==> src/rtl/pc_sequencer.sv <==
// Program-counter stage: holds the PC, builds the four next-PC candidates and the mux-bank select.
// Optional misaligned-target trap is enabled by defining MISALIGN_TRAP_EN.
module pc_sequencer #(
  parameter int unsigned      WIDTH        = 32,
  parameter logic [WIDTH-1:0] RESET_VECTOR = '0
) (
  input  logic             i_clk,
  input  logic             i_rst_n,
  input  logic             i_branch_taken,
  input  logic             i_jump_en,
  input  logic             i_jr_en,
  input  logic [WIDTH-1:0] i_imm_offset,
  input  logic [25:0]      i_jump_index,
  input  logic [WIDTH-1:0] i_reg_target,
  input  logic             i_stall,
  input  logic             i_halt_req,
  input  logic             i_resume,
  input  logic [WIDTH-1:0] i_next_pc,
  output logic [WIDTH-1:0] o_pc,
  output logic [WIDTH-1:0] o_pc_plus4,
  output logic [WIDTH-1:0] o_branch_target,
  output logic [WIDTH-1:0] o_jump_addr,
  output logic [WIDTH-1:0] o_reg_addr,
  output logic [1:0]       o_pc_select,
  output logic [1:0]       o_state,
`ifdef MISALIGN_TRAP_EN
  output logic             o_misalign,
`endif
  output logic [15:0]      o_retired_cnt
);

  typedef enum logic [1:0] {
    StBoot  = 2'b00,
    StRun   = 2'b01,
    StStall = 2'b10,
    StHalt  = 2'b11
  } state_e;

  state_e           r_state;
  logic [WIDTH-1:0] r_pc;
  logic [15:0]      r_retired_cnt;
  logic [WIDTH-1:0] w_pc_plus4;
  logic [1:0]       w_pc_select;

  assign w_pc_plus4      = r_pc + WIDTH'(4);
  assign o_pc            = r_pc;
  assign o_pc_plus4      = w_pc_plus4;
  assign o_branch_target = w_pc_plus4 + (i_imm_offset << 2);
  assign o_jump_addr     = {w_pc_plus4[WIDTH-1:28], i_jump_index, 2'b00};
  assign o_reg_addr      = i_reg_target;
  assign o_pc_select     = w_pc_select;
  assign o_state         = r_state;
  assign o_retired_cnt   = r_retired_cnt;

  // Select stays sequential while booting or halted so the bank never sees a stale redirect.
  always_comb begin
    w_pc_select = 2'b00;
    if (r_state == StRun || r_state == StStall) begin
      if (i_jr_en)             w_pc_select = 2'b11;
      else if (i_jump_en)      w_pc_select = 2'b10;
      else if (i_branch_taken) w_pc_select = 2'b01;
      else                     w_pc_select = 2'b00;
    end
  end

`ifdef MISALIGN_TRAP_EN
  logic r_misalign;
  logic w_np_misaligned;

  assign w_np_misaligned = |i_next_pc[1:0];
  assign o_misalign      = r_misalign;
`else
  logic [1:0] w_unused_np_low;

  assign w_unused_np_low = i_next_pc[1:0];
`endif

  always_ff @(posedge i_clk) begin
    if (!i_rst_n) begin
      r_state       <= StBoot;
      r_pc          <= RESET_VECTOR;
      r_retired_cnt <= '0;
`ifdef MISALIGN_TRAP_EN
      r_misalign    <= 1'b0;
`endif
    end else begin
      case (r_state)
        // RESET_VECTOR gets exactly one fetch cycle before the first update.
        StBoot: r_state <= StRun;
        StRun: begin
          if (i_halt_req) begin
            r_state <= StHalt;
          end else if (i_stall) begin
            r_state <= StStall;
          end else begin
`ifdef MISALIGN_TRAP_EN
            if (w_np_misaligned) begin
              r_state    <= StHalt;
              r_misalign <= 1'b1;
            end else begin
              r_pc          <= i_next_pc;
              r_retired_cnt <= r_retired_cnt + 16'd1;
            end
`else
            r_pc          <= {i_next_pc[WIDTH-1:2], 2'b00};
            r_retired_cnt <= r_retired_cnt + 16'd1;
`endif
          end
        end
        // Leaving STALL never updates the PC on the same edge.
        StStall: begin
          if (i_halt_req)    r_state <= StHalt;
          else if (!i_stall) r_state <= StRun;
        end
        StHalt: begin
          if (i_resume) begin
`ifdef MISALIGN_TRAP_EN
            r_misalign <= 1'b0;
`endif
            if (!i_halt_req) r_state <= StRun;
          end
        end
        default: r_state <= StBoot;
      endcase
    end
  end

endmodule
==> config.mk <==
export PLATFORM = asap7
export DESIGN_NAME = pc_sequencer
export DESIGN_NICKNAME = d
export VERILOG_FILES = /design/src/rtl/pc_sequencer.sv
export SDC_FILE = /design/constraint.sdc
export NUM_CORES = 1
export LEC_CHECK = 0
export BUFFER_PORTS_ARGS = -buffer_cell BUFx2_ASAP7_75t_R
export CORE_MARGIN = 2
export CORE_UTILIZATION = 44
export CORNER = BC
export DETAILED_ROUTE_END_ITERATION = 7
export PLACE_DENSITY = 0.89
export RECOVER_POWER = 25
export REMOVE_ABC_BUFFERS = 1
export SLEW_MARGIN = 15
export SYNTH_ARGS = -nofsm -noshare
export SYNTH_HDL_FRONTEND = slang
export SYNTH_SLANG_ARGS = --single-unit
export TNS_END_PERCENT = 50
==> constraint.sdc <==
# times in ps, capacitances in fF
create_clock -name i_clk -period 330 [get_ports i_clk]
set_input_delay 16.5 -clock i_clk [delete_from_list [all_inputs] [get_ports i_clk]]
set_output_delay 16.5 -clock i_clk [all_outputs]
set_load 5 [all_outputs]
==> asap7_excerpts/config.mk <==
# Some lines of asap7/config.mk
# The design's config.mk overrides what is set with ?=.
export DONT_USE_CELLS          = *x1p*_ASAP7* *xp*_ASAP7*
export DONT_USE_CELLS          += SDF* ICG*
export MIN_ROUTING_LAYER       ?= M2
export MIN_CLK_ROUTING_LAYER   ?= M4
export MAX_ROUTING_LAYER       ?= M7
==> asap7_excerpts/tech.lef <==
# Some lines of asap7/lef/asap7_tech_1x_201209.lef
LAYER M1
  TYPE ROUTING ;
  DIRECTION VERTICAL ;
  PITCH 0.036 ;
  WIDTH 0.018 ;
END M1
LAYER M2
  TYPE ROUTING ;
  DIRECTION HORIZONTAL ;
  WIDTH 0.018 ;
  PITCH 0.045 0.036 ;
END M2
LAYER M3
  TYPE ROUTING ;
  DIRECTION VERTICAL ;
  PITCH 0.036 ;
  WIDTH 0.018 ;
END M3
LAYER M4
  TYPE ROUTING ;
  DIRECTION HORIZONTAL ;
  PITCH 0.048 ;
  WIDTH 0.024 ;
END M4
LAYER M5
  TYPE ROUTING ;
  DIRECTION VERTICAL ;
  PITCH 0.048 ;
  WIDTH 0.024 ;
END M5
LAYER M6
  TYPE ROUTING ;
  DIRECTION HORIZONTAL ;
  PITCH 0.064 ;
  WIDTH 0.032 ;
END M6
LAYER M7
  TYPE ROUTING ;
  DIRECTION VERTICAL ;
  PITCH 0.064 ;
  WIDTH 0.032 ;
  TYPE ROUTING ;
  DIRECTION VERTICAL ;
END M7
# Some lines of asap7/lef/asap7sc7p5t_28_R_1x_220121a.lef
SITE asap7sc7p5t
  CLASS CORE ;
  SIZE 0.054 BY 0.270 ;
END asap7sc7p5t
==> asap7_excerpts/setRC.tcl <==
# Some lines of asap7/setRC.tcl
# kohm/um and fF/um, for estimates until the routed wires are extracted.
set_layer_rc -layer M2 -resistance 4.62311E-02 -capacitance 1.84542E-01
set_layer_rc -layer M3 -resistance 3.63251E-02 -capacitance 1.53955E-01
set_layer_rc -layer M4 -resistance 2.03083E-02 -capacitance 1.89434E-01
set_layer_rc -layer M5 -resistance 1.93005E-02 -capacitance 1.71593E-01
set_layer_rc -layer M6 -resistance 1.18619E-02 -capacitance 1.76146E-01
set_layer_rc -layer M7 -resistance 1.25311E-02 -capacitance 1.47030E-01
set_wire_rc -signal -resistance 3.23151E-02 -capacitance 1.73323E-01
set_wire_rc -clock -resistance 5.13971E-02 -capacitance 1.44549E-01
==> asap7_excerpts/cells.lib <==
/* Parts of the Liberty data used for synthesis and timing (excerpt, values as in the source). It
   holds, for a selection of cell families, the type with the most instances after synthesis of run
   1. It also covers part of the worst setup path after synthesis of run 1. Some of that path's arcs
   have their delay table, with only the index points near the path's slews and loads. Units and
   nominal conditions, the same in each file, are given once. Other cells, attributes and tables are
   omitted. */
/* asap7/lib/NLDM/asap7sc7p5t_AO_RVT_FF_nldm_211120.lib.gz */
library (asap7sc7p5t_AO_RVT_FF_nldm_211120) {
  delay_model : table_lookup;
  capacitive_load_unit (1,ff);
  leakage_power_unit : "1pW";
  time_unit : "1ps";
  voltage_unit : "1V";
  nom_temperature : 0;
  nom_voltage : 0.77;
  operating_conditions (PVT_0P77V_0C) {
    process : 1;
    temperature : 0;
    voltage : 0.77;
  }
  lu_table_template (delay_template_7x7_x1) {
    variable_1 : input_net_transition;
    variable_2 : total_output_net_capacitance;
  }
  cell (AO211x2_ASAP7_75t_R) {
    area : 0.23328;
    pin (Y) {
      direction : output;
      function : "(A1 * A2) + (B) + (C)";
      timing () {
        related_pin : "A2";
        timing_sense : positive_unate;
        timing_type : combinational;
        cell_rise (delay_template_7x7_x1) {
          index_1 ("10, 20");
          index_2 ("2.88, 5.76, 11.52");
          values ( \
            "23.9385, 28.5103, 36.6463", \
            "25.8262, 30.3513, 38.5315" \
          );
        }
      }
    }
    pin (A1) {
      direction : input;
      capacitance : 0.99904;
    }
    pin (A2) {
      direction : input;
      capacitance : 0.946684;
    }
    pin (B) {
      direction : input;
      capacitance : 0.903784;
    }
    pin (C) {
      direction : input;
      capacitance : 0.944065;
    }
  }
}
/* asap7/lib/NLDM/asap7sc7p5t_INVBUF_RVT_FF_nldm_220122.lib.gz */
library (asap7sc7p5t_INVBUF_RVT_FF_nldm_211120) {
  lu_table_template (delay_template_7x7_x1) {
    variable_1 : input_net_transition;
    variable_2 : total_output_net_capacitance;
  }
  cell (BUFx2_ASAP7_75t_R) {
    area : 0.0729;
    leakage_power () {
      value : 86.9786;
    }
    pin (Y) {
      direction : output;
      function : "A";
    }
    pin (A) {
      direction : input;
      capacitance : 0.577042;
    }
  }
  cell (BUFx3_ASAP7_75t_R) {
    area : 0.08748;
    pin (Y) {
      direction : output;
      function : "A";
      timing () {
        related_pin : "A";
        timing_sense : positive_unate;
        timing_type : combinational;
        cell_fall (delay_template_7x7_x1) {
          index_1 ("10, 20, 40");
          index_2 ("2.88, 5.76, 11.52");
          values ( \
            "15.4008, 18.1104, 22.91", \
            "18.4813, 21.196, 26.0084", \
            "23.1935, 26.0286, 30.9357" \
          );
        }
      }
    }
    pin (A) {
      direction : input;
      capacitance : 0.693513;
    }
  }
  cell (INVx1_ASAP7_75t_R) {
    area : 0.04374;
    leakage_power () {
      value : 32.6162;
    }
    pin (Y) {
      direction : output;
      function : "!A";
    }
    pin (A) {
      direction : input;
      capacitance : 0.683716;
    }
  }
}
/* asap7/lib/NLDM/asap7sc7p5t_SIMPLE_RVT_FF_nldm_211120.lib.gz */
library (asap7sc7p5t_SIMPLE_RVT_FF_nldm_250407) {
  lu_table_template (delay_template_7x7) {
    variable_1 : input_net_transition;
    variable_2 : total_output_net_capacitance;
  }
  cell (AND2x2_ASAP7_75t_R) {
    area : 0.08748;
    pin (Y) {
      direction : output;
      function : "(A * B)";
      timing () {
        related_pin : "A";
        timing_sense : positive_unate;
        timing_type : combinational;
        cell_fall (delay_template_7x7) {
          index_1 ("10, 20");
          index_2 ("5.76, 11.52, 23.04");
          values ( \
            "22.5859, 29.5735, 43.0813", \
            "25.917, 32.9184, 46.4411" \
          );
        }
      }
    }
    pin (A) {
      direction : input;
      capacitance : 0.565527;
    }
    pin (B) {
      direction : input;
      capacitance : 0.577011;
    }
  }
  cell (OR5x2_ASAP7_75t_R) {
    area : 0.13122;
    pin (Y) {
      direction : output;
      function : "(A) + (B) + (C) + (D) + (E)";
      timing () {
        related_pin : "A";
        timing_sense : positive_unate;
        timing_type : combinational;
        cell_fall (delay_template_7x7) {
          index_1 ("10, 20, 40");
          index_2 ("1.44, 2.88, 5.76, 11.52");
          values ( \
            "33.175, 36.7561, 42.4899, 51.7316", \
            "35.6004, 39.184, 44.9152, 54.1535", \
            "41.0325, 44.5861, 50.3027, 59.5593" \
          );
        }
      }
    }
    pin (A) {
      direction : input;
      capacitance : 0.567263;
    }
    pin (B) {
      direction : input;
      capacitance : 0.522543;
    }
    pin (C) {
      direction : input;
      capacitance : 0.520554;
    }
    pin (D) {
      direction : input;
      capacitance : 0.52043;
    }
    pin (E) {
      direction : input;
      capacitance : 0.562403;
    }
  }
}
/* asap7/lib/NLDM/asap7sc7p5t_SEQ_RVT_FF_nldm_220123.lib */
library (asap7sc7p5t_SEQ_RVT_FF_nldm_220123) {
  lu_table_template (delay_template_7x7) {
    variable_1 : input_net_transition;
    variable_2 : total_output_net_capacitance;
  }
  cell (DFFHQNx1_ASAP7_75t_R) {
    area : 0.2916;
    leakage_power () {
      value : 150.698;
    }
    pin (QN) {
      direction : output;
      function : "IQN";
      timing () {
        related_pin : "CLK";
        timing_sense : non_unate;
        timing_type : rising_edge;
        cell_fall (delay_template_7x7) {
          index_1 ("5, 10, 20");
          index_2 ("2.88, 5.76");
          values ( \
            "41.5655, 50.4255", \
            "43.095, 51.954", \
            "45.8049, 54.6668" \
          );
        }
      }
    }
    pin (CLK) {
      direction : input;
      capacitance : 0.52201;
    }
    pin (D) {
      direction : input;
      capacitance : 0.62135;
    }
    ff (IQN,IQNN) {
      clocked_on : "CLK";
      next_state : "!D";
    }
  }
}
Cells and area after synthesis of run 1, for the excerpt's cell types
{ "synth_cells_by_type": {"columns": ["lib_cell", "n", "area_um2"], "rows": [
  ["BUFx2", 93, 6.780],
  ["INVx1", 62, 2.712],
  ["DFFHQNx1", 48, 13.997],
  ["AND2x2", 39, 3.412],
  ["BUFx3", 3, 0.262],
  ["AO211x2", 2, 0.467],
  ["OR5x2", 1, 0.131],
  ["types not in the excerpt (36)", 431, 50.899],
  ["total", 679, 78.659]
]} }

Worst setup path after synthesis of run 1, arc by arc
OpenSTA, ideal clock, no wires.
{ "synth_launch": {"path_type": "register -> output", "launch_clock_arrival_ps": 0.0} }
{ "synth_path_arcs": {"columns": ["lib_cell", "arc", "edge_in_out", "input_slew_ps", "fanout", "load_fF", "arc_delay_ps", "t_out_ps"], "rows": [
  ["DFFHQNx1", "CLK->QN", "rise->fall", 0.0, 2, 5.69, 48.7, 48.7],
  ["BUFx3", "A->Y", "fall->fall", 37.9, 10, 7.95, 27.4, 76.1],
  ["OR5x2", "A->Y", "fall->fall", 17.1, 6, 4.37, 41.4, 117.5],
  ["OR4x1", "B->Y", "fall->fall", 22.0, 1, 1.33, 29.6, 147.2],
  ["BUFx6f", "A->Y", "fall->fall", 13.2, 10, 7.88, 17.0, 164.1],
  ["OR5x1", "E->Y", "fall->fall", 10.2, 2, 1.16, 34.3, 198.4],
  ["AND2x2", "A->Y", "fall->fall", 14.1, 6, 10.45, 29.6, 228.1],
  ["XOR2x2", "B->Y", "fall->rise", 28.8, 5, 4.32, 35.1, 263.2],
  ["AND2x2", "B->Y", "rise->rise", 17.7, 3, 1.78, 18.6, 281.8],
  ["AND3x1", "C->Y", "rise->rise", 9.6, 1, 0.94, 18.5, 300.4],
  ["AO211x2", "A2->Y", "rise->rise", 10.5, 4, 3.15, 24.5, 324.8],
  ["AOI211x1", "A1->Y", "rise->fall", 14.6, 1, 0.53, 12.1, 337.0],
  ["AO221x1", "C->Y", "fall->fall", 15.6, 1, 5.00, 35.7, 372.6]
]} }
{ "synth_capture": {"arrival_time_ps": 372.6, "required_time_ps": 313.5, "path_slack_ps": -59.1} }

==> results_dict.tcl, run 1 <==
set metrics [dict create \
    power.density_nw_per_um2 8260 \
    io_buffers 181 \
    grt_pass1_vias 6728 \
    first_pass_iters 4 \
    routedWlPerCell_um 2.53 \
    ys.flop_type "DFFHQNx1" \
    violations "negative setup slack" \
    die_height_um 17.4 \
    synth-seq-cells 48 \
    netlist_top_cells_area "DFFHQNx1 (18%), XNOR2x2 (9.6%), BUFx2 (8.6%)" \
    period_share 1.21 \
    globalplace.congestion 0.588 \
    ios 310 \
    ys_warn_count 1 \
    grt_use_total 0.0968 \
    hold_viol_final 0 \
    rsz0062_at_grt "true" \
    postPlaceCellArea_sq_um 96.8 \
    stdcell_area_sq_um 103 \
    clk_latency_ps 44 \
    crit_fanout 8 \
    drtIter0Drc 121 \
    slew_headroom 0.629 \
    ys_async_sr_fraction 0 \
    core_sq_um 172 \
    finalSetupViolations 21 \
    worstMarginPinSlew_ps 119 \
    drt-total-wl_mm 2.58 \
    min_period_ps 399 \
    start_util 0.457 \
    avgSynthCellArea_sq_um 0.116 \
    cts_tree "built" \
    postRouteAntennaNets 0 \
    ir_drop_v 0.00445 \
    criticalPathCategory "reg -> out" \
    clk_pin_slew_ps 22 \
    cts.sinks 48 \
    hold_path.class "in -> reg" \
    synth.distinct_cells 43 \
    vias_per_cell 6.98 \
    critPathArrivalTime_ps 382 \
    root_buffer "BUFx4" \
    synth_top_area_frac 0.178 \
    drv_cap 0 \
    hold_ws_ps 2.38 \
    grt_pass1_wl_mm 3.69 \
    drc 0 \
    diodes 0 \
    synth_area_leader_cell "DFFHQNx1" \
    rows 48 \
    cts_inserted_buffers 5 \
    ctsLongestPathBuffers 2 \
    setup_ws_ps -68.9 \
    fmax_ghz 2.51 \
    maxSlewViolCount 0 \
    grt_max_degree 49 \
    status "finished with violations" \
    dieArea_sq_um 302 \
    cts_max_level 2 \
    start_kind "register" \
    skew_ps 2.44 \
    syn_inst 679 \
    areaGrowthSynthToFinish_pct 31.0 \
    crit_path_end_kind "output port" \
    drive_above_1_share 0.616 \
    synth_area_sq_um 78.7 \
    final_net_count 1052 \
    hpwl_mm 2.23 \
    p_leak_nw 78.0 \
    via_count 7109 \
    crit_required_ps 314 \
    ys_seq_area_frac 0.178 \
    fp.dieW_um 17.4 \
    overflow 0 \
]
## report_power, final
part	internal (mW)	total, mW	switching, mW
Sequential	0.230	0.237	0.00742
Clock	0.0814	0.162	0.0802
Combinational	0.231	0.453	0.222
## through the flow
stage | TNS [ps] | utilization | power (mW) | cells | setup slack (ps)
4_1_cts | -969 | 0.592 | 0.848 | 1010 | -66.4
5_1_grt | -1328 | 0.599 | 0.872 | 1018 | -78.9
2_1_floorplan | -1560 | - | 0.524 | 586 | -124
3_5_place_dp | -202 | 0.562 | 0.663 | 967 | -20.1
3_3_place_gp | -151 | 0.562 | 0.659 | 967 | -16.8
6_report | -1125 | 0.599 | 0.852 | 1018 | -68.9
## Yosys cell counts, drive strengths merged (17+ instances only)
| library cell | number |
|---|---|
| BUF | 100 |
| INV | 62 |
| XNOR2 | 50 |
| DFFHQN | 48 |
| NAND2 | 46 |
| OA211 | 41 |
| AND2 | 39 |
| AO21 | 38 |
| AND3 | 34 |
| XOR2 | 30 |
| OR3 | 27 |
| MAJ | 22 |
| OR2 | 19 |
| OR4 | 17 |
## critical path, cell delays in order, from the launching register on
cell and delay (ps):
DFFHQNx1 42, OR5x2 41, OR4x1 29, BUFx6f 16
BUFx6f 14, OR3x1 21, XOR2x2 25, XNOR2x2 28
AND3x1 15, AO32x1 22, AO21x2 22, AO221x1 26
XNOR2x1 16, BUFx3 17
## state kept, by name (all words and copies together) (netlist names)
| signal | count |
|---|---|
| o_pc | 30 |
| o_retired_cnt | 16 |
| o_state | 2 |
## layer usage
metal,track usage,wire [um],vias to the layer above
M4,0.0700,412,244
M2,0.167,747,3579
M1,-,-,2743
M6,0.0380,100,6
M5,0.0588,303,60
M3,0.164,1010,477
M7,0,0,-
## cells in the final DEF (no fill, tap or decap), drive strengths merged, types with 2 or more instances in the layout
cell	netlist	layout
OA21	13	13
AND2	39	39
AO32	4	4
AOI21	5	5
OR4	17	17
NAND2	46	46
AO211	2	2
XOR2	30	30
AOI211	3	3
NOR2	14	14
AO221	9	9
OAI21	13	13
OR5	6	6
INV	62	64
AND3	34	34
AO21	38	38
AOI22	2	2
DFFHQN	48	48
OA221	2	2
OR2	19	19
TIELO	1	8
BUF	100	334
OA31	5	5
MAJ	22	22
AO31	6	6
NOR3	5	5
OA211	41	41
XNOR2	50	50
AND4	9	9
OR3	27	27
## logic make-up (layout without fill, tap and decap cells)
kind of cell               Yosys count  count (layout)  share of synthesized area
AOI/OAI and AO/OA                  147             147                      0.231
other                                1               8                   0.000556
adders and majority gates           23              23                     0.0393
DFF                                 48              48                      0.178
buffers and inverters              162             398                      0.131
xor gates and xnor gates            80              80                      0.164
and+or+nand+nor                    218             218                      0.256
## worst paths after layout
check,start,to,slack [ps],depth (start not counted)
worst max-delay path,o_pc[2],o_branch_target[31],-69,13
worst min-delay path,i_next_pc[30],o_pc[30],2,3
worst max register to register,o_state[1],o_retired_cnt[14],12,10
worst min register to register,o_retired_cnt[0],o_retired_cnt[0],49,2
## final cells by class
| cell class | count | area, sq um |
|---|---|---|
| clock inverter | 2 | 0.190 |
| sequential | 48 | 14.0 |
| fill | 829 | 69.1 |
| clock buffer | 6 | 0.948 |
| tap | 96 | 2.80 |
| tie | 8 | 0.350 |
| inverter | 62 | 2.71 |
| multi-input combinational | 468 | 54.8 |
| timing repair buffer | 328 | 27.3 |
## repair_timing
action	CTS	global route
setup endpoints to repair	21	21
pin swaps	20	34
setup buffers	4	9
endpoints found under the hold margin	31	0
hold buffers	31	0
resized for setup	57	10
No activity file was read; power rests on OpenSTA's default activity.
==> run 2, diff against run 1 <==
--- a/config.mk
+++ b/config.mk
@@ -7,10 +7,10 @@
 export LEC_CHECK = 0
 export BUFFER_PORTS_ARGS = -buffer_cell BUFx2_ASAP7_75t_R
 export CORE_MARGIN = 2
-export CORE_UTILIZATION = 44
+export CORE_UTILIZATION = 28
 export CORNER = BC
 export DETAILED_ROUTE_END_ITERATION = 7
-export PLACE_DENSITY = 0.89
+export PLACE_DENSITY = 0.65
 export RECOVER_POWER = 25
 export REMOVE_ABC_BUFFERS = 1
 export SLEW_MARGIN = 15
==> run 2 against run 1 <==
Against the previous run:
- sequential power is essentially flat
- die area grew 43%
- the run still ends with negative setup slack unresolved
- worst setup slack lost 2.3 ps
- flip-flop and latch count is the same
- design area grew 1.7%
- critical endpoint unchanged
- first-iteration DRC count grew 14%
- routed wire length grew 2.1%
==> results_dict.tcl, run 2 (synthesis gave the netlist of run 1 again) <==
set metrics [dict create \
    globalplace.congestion 0.566 \
    criticalPathCategory "reg -> out" \
    areaGrowthSynthToFinish_pct 33.3 \
    routedWlPerCell_um 2.50 \
    ios 310 \
    layout_common_cells "BUFx2 (190), BUFx3 (123), INVx1 (62)" \
    r2r.worst_path.cells 10 \
    period_share 1.22 \
    drtIter0Drc 138 \
    fp.dieW_um 20.8 \
    root_buffer "BUFx4" \
    cts_inserted_buffers 5 \
    skew_ps 3.15 \
    maxSlewViolCount 0 \
    min_period_ps 401 \
    holdPathStages 3 \
    crit_fanout 13 \
    start_util 0.286 \
    utilization 0.382 \
    cts_tree "built" \
    io_buffers 181 \
    ctsLongestPathBuffers 2 \
    clk_latency_ps 44 \
    violations "negative setup slack" \
    postRouteAntennaNets 0 \
    stdcell_area_sq_um 105 \
    grt_max_degree 49 \
    drive_above_1_share 0.618 \
    clk_pin_slew_ps 22 \
    hold_viol_final 0 \
    drt-total-wl_mm 2.63 \
    largest_register_ffs 30 \
    rsz0062_at_grt "true" \
    vias_per_cell 6.60 \
    die_height_um 20.8 \
    rows 61 \
    postPlaceCellArea_sq_um 98.3 \
    critPathArrivalTime_ps 385 \
    start_kind "register" \
    power.density_nw_per_um2 8510 \
    grt_pass1_vias 6571 \
    status "finished with violations" \
    hpwl_mm 2.31 \
    diodes 0 \
    first_pass_iters 3 \
    min_delay_worst_endpoint "o_pc[29]" \
    grt_pass1_wl_mm 3.78 \
    slew_headroom 0.610 \
    final_net_count 1060 \
    p_leak_nw 79.0 \
    worstMarginPinSlew_ps 125 \
    min-delay-start "i_next_pc[29]" \
    via_count 6946 \
    crit_required_ps 314 \
    drv_cap 0 \
    fmax_ghz 2.49 \
    setup_ws_ps -71.2 \
    overflow 0 \
    crit_path_end_kind "output port" \
    r2r-start "o_state[1]" \
    drc 0 \
    rr_endpoint "o_retired_cnt[14]" \
    core_sq_um 275 \
    finalSetupViolations 21 \
    hold_path.class "in -> reg" \
    final_common_cell "BUFx2" \
    grt_use_total 0.0705 \
    cts.sinks 48 \
    ir_drop_v 0.00342 \
    dieArea_sq_um 431 \
    fill_cells 1365 \
    r2r_setup_slack_ps 19 \
    cts_max_level 2 \
]
==> run 2: through the flow <==
stage	std cells	hold WS, ps	worst slack (ps)	TNS (ps)	power, mW
finish	1052	1.84	-71.2	-1046	0.892
global route	1052	0.286	-82.7	-1281	0.920
CTS	1050	0.804	-72.7	-1115	0.896
detailed placement	1003	33.1	-24.2	-292	0.668
global placement	1003	33.1	-21.0	-242	0.667
floorplan	586	16.0	-124	-1560	0.524
==> run 2: layer usage <==
layer,global-route usage,up-vias,wire length (um)
M1,-,2758,-
M6,0.0356,10,134
M7,0,-,0
M5,0.0400,78,294
M3,0.118,342,1010
M2,0.123,3527,831
M4,0.0505,231,355
==> run 2: worst max path at each step <==
stage / cells past startpoint / from / to / slack, ps
2_1_floorplan: 10 / o_pc[2] / o_branch_target[30] / -124
3_3_place_gp: 12 / o_pc[6] / o_branch_target[31] / -21
3_5_place_dp: 13 / o_pc[6] / o_branch_target[31] / -24
4_1_cts: 12 / o_pc[2] / o_branch_target[31] / -73
5_1_grt: 12 / o_pc[6] / o_branch_target[31] / -83
6_report: 12 / o_pc[6] / o_branch_target[31] / -71
==> run 2: cell type report <==
cell class,instances,area (sq um),area share
Multi-Input combinational cell,468,54.8,0.523
Timing Repair Buffer,336,27.9,0.266
Sequential cell,48,14.0,0.133
Tap cell,122,3.56,0.0339
Inverter,62,2.71,0.0259
Clock buffer,8,1.50,0.0143
Tie cell,8,0.350,0.00334
==> run 2: worst max-delay path, cell delays in order, from the launching register on <==
cell and delay, ps:
DFFHQNx1 40, OR5x2 45, OR4x1 29, BUFx6f 17
OR4x1 37, XNOR2x2 25, OA211x2 23, AO21x1 20
MAJx2 21, MAJx2 19, AO221x1 25, XNOR2x1 16
BUFx3 17
==> run 2: what timing repair did <==
item / 4_1_cts / 5_1_grt
hold buffers: 31 / 0
endpoints found under the setup margin: 22 / 22
resized for setup: 58 / 7
pin swaps: 28 / 11
hold endpoints to repair: 31 / 0
setup buffers: 8 / 2
==> run 2: power by group <==
| part | total [mW] | internal (mW) | switching, mW |
|---|---|---|---|
| Sequential | 0.237 | 0.230 | 0.00696 |
| Combinational | 0.455 | 0.233 | 0.221 |
| Clock | 0.201 | 0.124 | 0.0766 |
| Total | 0.892 | 0.587 | 0.305 |
==> run 3, diff against run 2 <==
--- a/config.mk
+++ b/config.mk
@@ -13,6 +13,7 @@
 export PLACE_DENSITY = 0.65
 export RECOVER_POWER = 25
 export REMOVE_ABC_BUFFERS = 1
+export SKIP_CTS_REPAIR_TIMING = 1
 export SLEW_MARGIN = 15
 export SYNTH_ARGS = -nofsm -noshare
 export SYNTH_HDL_FRONTEND = slang
==> run 3 against run 2 <==
Against the previous run:
- the flow still finishes with violations (negative setup slack)
- global-route usage is 0.078 points lower
- flip-flop and latch count did not move
- clock power barely moved
- largest cell class unchanged
==> results_dict.tcl, run 3 (synthesis gave the netlist of run 1 again) <==
set metrics [dict create \
    status "finished with violations" \
    violations "negative setup slack" \
    cts.sinks 48 \
    drt-total-wl_mm 2.62 \
    root_buffer "BUFx4" \
    rsz0062_at_grt "true" \
    ios 310 \
    crit_fanout 14 \
    multiInputGateArea_sq_um 54.4 \
    grt_max_degree 49 \
    fill_cells 1378 \
    cts_inserted_buffers 5 \
    core_sq_um 275 \
    criticalPathCategory "reg -> out" \
    final_common_cell "BUFx2" \
    dp_slack_ps -24.2 \
    via_count 6878 \
    setup_ws_ps -71.5 \
    clk_pin_slew_ps 22 \
    dieArea_sq_um 431 \
    utilization 0.376 \
    areaGrowthSynthToFinish_pct 31.5 \
    drtIter0Drc 139 \
    routedWlPerCell_um 2.51 \
    largest_register_ffs 30 \
    finalSetupViolations 22 \
    cts_tree "built" \
    vias_per_cell 6.58 \
    grt_use_total 0.0697 \
    dr_wl_m3_mm 1.01 \
    power.density_nw_per_um2 8540 \
    skew_ps 3.19 \
    crit_path_end_kind "output port" \
    cts_max_level 2 \
    rows 61 \
    wl_m2_um 807 \
    layout_common_cells "BUFx2 (192), BUFx3 (119), INVx1 (62)" \
    ctsLongestPathBuffers 2 \
    hold_viol_final 0 \
    crit_required_ps 314 \
    setup_tns_ps -1123 \
    drc 0 \
    grt_pass1_wl_mm 3.72 \
    slew_headroom 0.613 \
    globalplace.congestion 0.566 \
    fmax_ghz 2.49 \
    min_period_ps 401 \
    postRouteAntennaNets 0 \
    die_height_um 20.8 \
    io_buffers 181 \
    ir_drop_v 0.00343 \
    hold_path.class "in -> reg" \
    wl_m4_um 383 \
    clk_latency_ps 44 \
    drv_cap 0 \
    final_net_count 1053 \
    critPathArrivalTime_ps 385 \
    seq_area_sq_um 14.0 \
    overflow 0 \
    start_kind "register" \
    diodes 0 \
    p_leak_nw 77.1 \
    worstMarginPinSlew_ps 124 \
    first_pass_iters 4 \
    maxSlewViolCount 0 \
    period_share 1.22 \
    fp.dieW_um 20.8 \
    hpwl_mm 2.31 \
    grt_pass1_vias 6353 \
    start_util 0.286 \
    drive_above_1_share 0.612 \
]
[run 3: cell types whose count changed in the layout (fill, tap and decap cells not counted), sizes merged]
cell and delta:
BUF -7
[run 3: final cells by class]
cell class | instances | share of cell area
tap | 122 | 0.0344
timing repair buffer | 329 | 0.260
multi-input combinational | 468 | 0.526
inverter | 62 | 0.0262
sequential | 48 | 0.135
tie | 8 | 0.00338
clock buffer | 8 | 0.0145
[run 3: power breakdown]
part           switching [mW]  leakage (nW)  internal, mW  total, mW
combinational           0.219          67.9         0.226      0.445
sequential            0.00695          7.86         0.230      0.237
clock                  0.0768          1.38         0.124      0.201
[run 3: path summary, 6_finish.rpt]
path	from	to	slack, ps	cells after the start
worst min-delay path	i_next_pc[29]	o_pc[29]	2	3
worst max-delay path	o_pc[6]	o_branch_target[31]	-71	12
worst max register to register	o_state[1]	o_retired_cnt[14]	19	10
worst min register to register	o_retired_cnt[2]	o_retired_cnt[2]	48	2
[run 3: stage by stage]
stage                     hold slack, ps  instances  cell area (sq um)  power (mW)
final                               1.91       1045                103       0.883
after global routing               0.497       1045                103       0.910
after CTS                          -11.0       1011               99.8       0.864
after detailed placement            33.1       1003               98.3       0.668
after global placement              33.1       1003               98.3       0.667
after floorplan                     16.0        586               71.4       0.524
[run 3: worst max-delay path: stages (launching register included)]
cell,delay [ps]
DFFHQNx1,40
OR5x2,45
OR4x1,29
BUFx6f,17
OR4x1,37
XNOR2x2,28
XOR2x2,27
AND2x2,18
AND3x1,20
AND2x2,15
AO221x1,24
XNOR2x1,17
BUFx3,18
[run 3: metal layers]
metal	GRT usage	share of wire
M6	0.0356	0.051
M7	0	0
M4	0.0573	0.15
M3	0.113	0.38
M2	0.115	0.31
M5	0.0437	0.11
